File: src/rtl/scope_pkg.sv
// scope_pkg: shared types and helpers for the oscilloscope capture path.
//
// Contents:
//   cap_state_t  - capture sequencer states
//   cap_mode_t   - acquisition mode encoding
//   SLOPE_RISE / SLOPE_FALL - trigger slope encodings
//   decim_div()  - one-hot time-scale to decimation divider mapping
package scope_pkg;

    typedef enum logic [2:0] {
        ST_IDLE    = 3'd0,
        ST_PRIME   = 3'd1,
        ST_ARMED   = 3'd2,
        ST_CAPTURE = 3'd3,
        ST_READOUT = 3'd4
    } cap_state_t;

    // 2'b11 is reserved and is handled exactly like normal mode.
    typedef enum logic [1:0] {
        MODE_NORMAL = 2'b00,
        MODE_SINGLE = 2'b01,
        MODE_AUTO   = 2'b10,
        MODE_RSVD   = 2'b11
    } cap_mode_t;

    localparam logic SLOPE_RISE = 1'b0;
    localparam logic SLOPE_FALL = 1'b1;

    // Divider per one-hot time-scale bit; anything that is not exactly
    // one-hot falls back to no decimation.
    function automatic logic [5:0] decim_div(input logic [5:0] time_scale);
        case (time_scale)
            6'b000001: decim_div = 6'd1;
            6'b000010: decim_div = 6'd2;
            6'b000100: decim_div = 6'd5;
            6'b001000: decim_div = 6'd10;
            6'b010000: decim_div = 6'd20;
            6'b100000: decim_div = 6'd50;
            default:   decim_div = 6'd1;
        endcase
    endfunction

endpackage

File: src/rtl/trig_detect.sv
// trig_detect: previous-sample register plus slope comparison against the
// trigger level.
//
// Ports:
//   clk, reset  - clock, asynchronous active-high reset
//   strobe_i    - decimated sample strobe; prev register loads on it
//   sample_i    - current (unsigned) sample
//   level_i     - trigger threshold (unsigned)
//   slope_i     - SLOPE_RISE or SLOPE_FALL
//   hit_o       - combinational, high for the strobe cycle that crosses
//
// The caller decides in which states a hit is meaningful; the prev register
// simply follows every decimated sample.
module trig_detect
    import scope_pkg::*;
#(
    parameter int DATA_W = 16
) (
    input  logic              clk,
    input  logic              reset,
    input  logic              strobe_i,
    input  logic [DATA_W-1:0] sample_i,
    input  logic [DATA_W-1:0] level_i,
    input  logic              slope_i,
    output logic              hit_o
);

    logic [DATA_W-1:0] prev_q;
    logic              prev_below;
    logic              cur_below;

    always_ff @(posedge clk or posedge reset) begin
        if (reset) begin
            prev_q <= '0;
        end else if (strobe_i) begin
            prev_q <= sample_i;
        end
    end

    assign prev_below = (prev_q < level_i);
    assign cur_below  = (sample_i < level_i);

    always_comb begin
        hit_o = 1'b0;
        if (strobe_i) begin
            if (slope_i == SLOPE_RISE) begin
                hit_o = prev_below & ~cur_below;
            end else begin
                hit_o = ~prev_below & cur_below;
            end
        end
    end

endmodule

File: src/rtl/capture_sequencer.sv
// capture_sequencer: sequences one oscilloscope acquisition around the
// shared sample FIFO. Decimates the scaled ADC stream, waits for a trigger
// crossing, writes a fixed-length record into the FIFO, then hands the FIFO
// to the Pi read interface until it is drained.
//
// Ports:
//   clk, reset            - clock, asynchronous active-high reset
//   sample, sample_valid  - scaled unsigned sample and its one-cycle strobe
//   trig_level, trig_slope- trigger threshold and slope (0 rise, 1 fall)
//   time_scale            - one-hot decimation select
//   mode                  - 00 normal, 01 single, 10 auto, 11 normal
//   arm, abort            - start / stop acquisition pulses
//   fifo_full, fifo_empty - FIFO status
//   rd_req                - read request from the Pi interface
//   fifo_wr, fifo_wdata   - registered FIFO write strobe and data
//   fifo_rd               - combinational FIFO read strobe (READOUT only)
//   done, busy            - record ready / not idle (registered)
//   auto_fired            - last trigger was forced by timeout (registered)
//   rec_count             - words written in the current record
//
// Build option: define CAPTURE_AUTO_EN to enable auto mode (forced trigger
// after AUTO_TIMEOUT decimated samples in ARMED). Without it, mode 10 acts
// as normal and auto_fired is held at 0.
module capture_sequencer
    import scope_pkg::*;
#(
    parameter int DATA_W       = 16,
    parameter int REC_LEN      = 512,
    parameter int AUTO_TIMEOUT = 4096
) (
    input  logic                         clk,
    input  logic                         reset,
    input  logic [DATA_W-1:0]            sample,
    input  logic                         sample_valid,
    input  logic [DATA_W-1:0]            trig_level,
    input  logic                         trig_slope,
    input  logic [5:0]                   time_scale,
    input  logic [1:0]                   mode,
    input  logic                         arm,
    input  logic                         abort,
    input  logic                         fifo_full,
    input  logic                         fifo_empty,
    input  logic                         rd_req,
    output logic                         fifo_wr,
    output logic [DATA_W-1:0]            fifo_wdata,
    output logic                         fifo_rd,
    output logic                         done,
    output logic                         busy,
    output logic                         auto_fired,
    output logic [$clog2(REC_LEN+1)-1:0] rec_count
);

    localparam int RC_W = $clog2(REC_LEN + 1);

    cap_state_t        state_q, state_d;
    cap_mode_t         mode_e;
    logic [5:0]        div;
    logic [5:0]        div_cnt_q, div_cnt_d;
    logic              run;
    logic              decim;
    logic              hit;
    logic              forced;
    logic              wr_q, wr_d;
    logic [DATA_W-1:0] wdata_q;
    logic [RC_W-1:0]   rec_cnt_q, rec_cnt_d;
    logic [RC_W-1:0]   rec_cnt_inc;
    logic              done_q, busy_q;

    assign mode_e = cap_mode_t'(mode);
    assign div    = decim_div(time_scale);

    // The divider only runs while acquiring; holding it at zero elsewhere
    // means every entry to PRIME (manual arm or automatic re-arm) starts a
    // fresh decimation phase.
    assign run   = (state_q == ST_PRIME) || (state_q == ST_ARMED) ||
                   (state_q == ST_CAPTURE);
    // >= rather than == so a time-scale change to a smaller divider
    // mid-acquisition cannot make the counter run past its wrap point.
    assign decim = run & sample_valid & (div_cnt_q >= (div - 6'd1));

    always_comb begin
        div_cnt_d = div_cnt_q;
        if (!run || decim) begin
            div_cnt_d = '0;
        end else if (sample_valid) begin
            div_cnt_d = div_cnt_q + 6'd1;
        end
    end

    trig_detect #(
        .DATA_W (DATA_W)
    ) u_trig_detect (
        .clk      (clk),
        .reset    (reset),
        .strobe_i (decim),
        .sample_i (sample),
        .level_i  (trig_level),
        .slope_i  (trig_slope),
        .hit_o    (hit)
    );

`ifdef CAPTURE_AUTO_EN
    localparam int TO_W = $clog2(AUTO_TIMEOUT + 1);

    logic [TO_W-1:0] to_cnt_q, to_cnt_d;
    logic            auto_q;
    logic            force_take;

    // Counts decimated samples spent in ARMED; saturates one short of the
    // timeout so the next decimated sample is the forced one.
    always_comb begin
        to_cnt_d = '0;
        if (state_q == ST_ARMED) begin
            to_cnt_d = to_cnt_q;
            if (decim && (to_cnt_q != TO_W'(AUTO_TIMEOUT - 1))) begin
                to_cnt_d = to_cnt_q + 1'b1;
            end
        end
    end

    assign forced     = (mode_e == MODE_AUTO) &&
                        (to_cnt_q == TO_W'(AUTO_TIMEOUT - 1));
    assign force_take = (state_q == ST_ARMED) & decim & ~abort & ~hit & forced;

    always_ff @(posedge clk or posedge reset) begin
        if (reset) begin
            to_cnt_q <= '0;
            auto_q   <= 1'b0;
        end else begin
            to_cnt_q <= to_cnt_d;
            if ((state_d == ST_PRIME) && (state_q != ST_PRIME)) begin
                auto_q <= 1'b0;
            end else if (force_take) begin
                auto_q <= 1'b1;
            end
        end
    end

    assign auto_fired = auto_q;
`else
    logic unused_auto;

    assign forced      = 1'b0;
    assign auto_fired  = 1'b0;
    assign unused_auto = ^AUTO_TIMEOUT;
`endif

    assign rec_cnt_inc = rec_cnt_q + 1'b1;

    always_comb begin
        state_d   = state_q;
        wr_d      = 1'b0;
        rec_cnt_d = rec_cnt_q;
        case (state_q)
            ST_IDLE: begin
                // arm beats a simultaneous abort here: abort is a no-op in IDLE.
                if (arm) begin
                    state_d   = ST_PRIME;
                    rec_cnt_d = '0;
                end
            end
            ST_PRIME: begin
                if (abort) begin
                    state_d = ST_IDLE;
                end else if (decim) begin
                    state_d = ST_ARMED;
                end
            end
            ST_ARMED: begin
                if (abort) begin
                    state_d = ST_IDLE;
                end else if (decim && (hit || forced)) begin
                    // The trigger sample itself is word 0 of the record.
                    wr_d      = 1'b1;
                    rec_cnt_d = RC_W'(1);
                    state_d   = (REC_LEN == 1) ? ST_READOUT : ST_CAPTURE;
                end
            end
            ST_CAPTURE: begin
                if (abort) begin
                    state_d = ST_READOUT;
                end else if (decim) begin
                    if (fifo_full) begin
                        // Sample is dropped; keep what was written so far.
                        state_d = ST_READOUT;
                    end else begin
                        wr_d      = 1'b1;
                        rec_cnt_d = rec_cnt_inc;
                        if (rec_cnt_inc == RC_W'(REC_LEN)) begin
                            state_d = ST_READOUT;
                        end
                    end
                end
            end
            ST_READOUT: begin
                if (fifo_empty && !rd_req) begin
                    if (mode_e == MODE_SINGLE) begin
                        state_d = ST_IDLE;
                    end else begin
                        state_d   = ST_PRIME;
                        rec_cnt_d = '0;
                    end
                end
            end
            default: begin
                state_d = ST_IDLE;
            end
        endcase
    end

    always_ff @(posedge clk or posedge reset) begin
        if (reset) begin
            state_q   <= ST_IDLE;
            div_cnt_q <= '0;
            wr_q      <= 1'b0;
            wdata_q   <= '0;
            rec_cnt_q <= '0;
            done_q    <= 1'b0;
            busy_q    <= 1'b0;
        end else begin
            state_q   <= state_d;
            div_cnt_q <= div_cnt_d;
            wr_q      <= wr_d;
            if (wr_d) begin
                wdata_q <= sample;
            end
            rec_cnt_q <= rec_cnt_d;
            // Status flags follow the next state so they line up with state_q.
            done_q    <= (state_d == ST_READOUT);
            busy_q    <= (state_d != ST_IDLE);
        end
    end

    assign fifo_wr    = wr_q;
    assign fifo_wdata = wdata_q;
    assign fifo_rd    = (state_q == ST_READOUT) & rd_req & ~fifo_empty;
    assign done       = done_q;
    assign busy       = busy_q;
    assign rec_count  = rec_cnt_q;

endmodule

File: config.mk
export PLATFORM = asap7
export DESIGN_NAME = capture_sequencer
export DESIGN_NICKNAME = d
export VERILOG_FILES = /design/src/rtl/scope_pkg.sv /design/src/rtl/trig_detect.sv /design/src/rtl/capture_sequencer.sv
export SDC_FILE = /design/constraint.sdc
export NUM_CORES = 1
export LEC_CHECK = 0
export BUFFER_PORTS_ARGS = -buffer_cell BUFx2_ASAP7_75t_R
export CAP_MARGIN = 20
export CORE_MARGIN = 1.2
export CORE_UTILIZATION = 45
export CORNER = BC
export CTS_BUF_LIST = BUFx8_ASAP7_75t_R
export DETAILED_ROUTE_END_ITERATION = 16
export GPL_TIMING_DRIVEN = 0
export PLACE_DENSITY = 0.82
export SYNTH_ARGS = -nofsm -noshare
export SYNTH_HDL_FRONTEND = slang
export SYNTH_HIERARCHICAL = 1
export SYNTH_MINIMUM_KEEP_SIZE = 0
export SYNTH_SLANG_ARGS = --single-unit
File: constraint.sdc
# times in ps, capacitances in fF
create_clock -name clk -period 310 [get_ports clk]
set_clock_uncertainty 15 [all_clocks]
set_input_delay 15.5 -clock clk [delete_from_list [all_inputs] [get_ports clk]]
set_output_delay 15.5 -clock clk [all_outputs]
set_load 2 [all_outputs]
==> qor.yml <==
io_buffers: 72
status: "complete, but fails checks"
overflow: 0
cpPeakStageDelay_ps: 48
core-area_sq_um: 120
dr.pass1.iters: 4
first_global_vias: 4342
multiInputGateArea_sq_um: 30.9
synth-seq-area-share: 0.358
wl_m2_um: 469
wl_m4_um: 113
critPathLaunchType: "register"
area_delta_synth_final_pct: 28.3
critical_path_class: "register to register"
drc: 0
critPathBufInv: 1
hold_viol: 0
seqPwrFrac: 0.321
totalWireLength_um: 1230
layout_setup_ws_ps: -21.8
place.gp.congestion: 0.574
track_usage: 0.0807
nNetsFinal: 651
internal_power_uw: 775
grt_first_pass_wirelength_um: 1960
cp_common_cell: "AO21x1"
synthArstFlopShare: 1.00
clk_latency_ps: 38
num_rows: 40
cts_tree: "built"
finalPower_mw: 1.24
hpwl_um: 935
avgViaCountPerCell: 6.56
num_vias: 4474
avgSynthCellArea_sq_um: 0.135
synthCells: 417
tightest_slew_ps: 115
min_period_ps: 332
powerDensity_mw_per_mm2: 17200
final_common_cell: "BUFx2"
slew_headroom: 0.640
fin_util: 0.600
hold_class: "primary input to async pin"
crit_arrival_ps: 342
clk_pin_slew_ps: 14
rsz0062_at_grt: "yes"
clockBufferDepth: 2
p_sw_uw: 462
fillCellCount: 675
synth-seq-cells: 53
regArea_sq_um: 20.1
fin_crit_sh: 1.07
violations: "negative setup slack"
cts_root_buf: "BUFx8"
dr.first_iter.drc_count: 83
ys.flop_type: "DFFASRHQNx1"
wl_per_cell_um: 1.81
drive_above_1_share: 0.463
die_area_sq_um: 184
worstPathRequired_ps: 320
netlist_area_sq_um: 56.2
finalSetupViolations: 26
start_util: 0.468
slowest_stage: "DFFASRHQNx1"
final_max_slew_viol_count: 0
ioPinCount: 80
path_depth: 13
wl_m3_um: 601
critPathCaptureType: "register"
leakage_nw: 40.4
cap_violations: 0
grt_max_degree: 38
cts_max_level: 2
ir_worst_vdd_uv: 7870
crit_family: "compound AO/OA/AOI/OAI gates"
die_h_um: 13.6
clock-sinks: 53
cp_max_fo: 8
numCtsBuffers: 5
p_clk_frac: 0.134
fmax_mhz: 3010
synth_cell_types: 40
p_sw_frac: 0.373
post-place-ws_ps: -50.3
p_comb_frac: 0.545
r2r_cells: 13
antenna_left: 0
crit_chain: "XNOR2x2, OR5x1, AO21x1, AO21x1, OA211x2, AND3x1, OA21x2, OAI21x1, OR2x2, AO21x2, AO21x1, BUFx6f, OA31x2"
die_x_um: 13.6
most-common-layout-cells: "BUFx2, INVx1, DFFASRHQNx1, TIEHIx1, OA21x2"
ys_warn_count: 33
antenna_cells: 0
## path summary, 6_finish.rpt
check	slack [ps]	endpoint	start
worst max-delay path	-22	rec_count[6]	u_trig_detect/prev_q[6]
worst min register to register	34	fifo_wdata[11]	fifo_wdata[11]
worst min-delay path	0.06	fifo_wdata[10]	reset
max in group asynchronous	221	fifo_wdata[2]	reset
min in group clk	3	div_cnt_q[0]	sample_valid
worst max register to register	-22	rec_count[6]	u_trig_detect/prev_q[6]
## sequential cells by signal, summed over array words and instances (netlist names)
signal / flops
busy: 1
div_cnt_q: 6
done: 1
fifo_wdata: 16
fifo_wr: 1
rec_count: 10
state_q: 2
u_trig_detect/prev_q: 16
## worst register-to-register path, stage delays in order, from the launching register on
cell and delay, ps:
DFFASRHQNx1 48, XNOR2x2 29, OR5x1 32, AO21x1 18
AO21x1 15, OA211x2 30, AND3x1 15, OA21x2 19
OAI21x1 13, OR2x2 17, AO21x2 15, AO21x1 16
BUFx6f 16, OA31x2 22
## metal layers
layer	global-route usage	up-vias	part of all wire
M7	0	-	0
M6	0	0	0
M5	0.0255	0	0.041
M4	0.0227	52	0.092
M3	0.165	253	0.49
M2	0.181	2454	0.38
M1	-	1715	-
## kinds of logic after synthesis
kind of cell,share of synthesized area
xor gates and xnor gates,0.0649
DFF,0.358
AOI/OAI and AO/OA,0.259
adders and majority gates,0.0187
and+or+nand+nor,0.208
buffers and inverters,0.0895
other,0.00234
## stage by stage
stage               hold slack, ps  TNS (ps)  cell area [sq um]  cells
global placement              21.0      -569               66.1    620
floorplan                     4.93      -220               58.5    468
CTS                           3.31      -254               70.7    674
detailed placement            21.3      -632               66.1    620
finish                      0.0610      -354               72.1    682
global route                  3.72      -464               72.1    682
## cell usage after synthesis, drive strengths merged, types with 10 or more instances
master,instances,area [sq um]
NAND2,27,2.36
BUF,20,1.88
OR3,26,2.27
AND2,14,1.22
DFFASRHQN,53,20.1
OA211,11,1.28
XNOR2,20,3.32
INV,72,3.15
AND3,12,1.05
OR2,15,1.31
AO21,13,1.14
OA21,42,4.29
NOR2,10,0.933
## layout make-up
class	count	area share
clock inverter	2	0.00243
multi-input combinational	269	0.429
clock buffer	5	0.0121
buffer	20	0.0301
timing repair buffer	127	0.138
sequential	53	0.279
tap	80	0.0324
tie	54	0.0328
inverter	72	0.0439
## power by group through the flow
stage	registers, mW	clock network [mW]	logic (mW)
global route	0.402	0.175	0.703
finish	0.397	0.166	0.674
global placement	0.405	0	0.580
floorplan	0.399	0	0.477
detailed placement	0.407	0	0.589
CTS	0.397	0.168	0.631
## repair_timing
action / 4_1_cts / 5_1_grt
gates resized for setup: 1 / 17
hold buffers: 38 / 0
pin swaps: 13 / 22
gates cloned: 0 / 2
hold endpoints to repair: 51 / 0
setup buffers: 9 / 5
endpoints found under the setup margin: 21 / 27
Note: power is estimated with default switching activity, not from simulation.
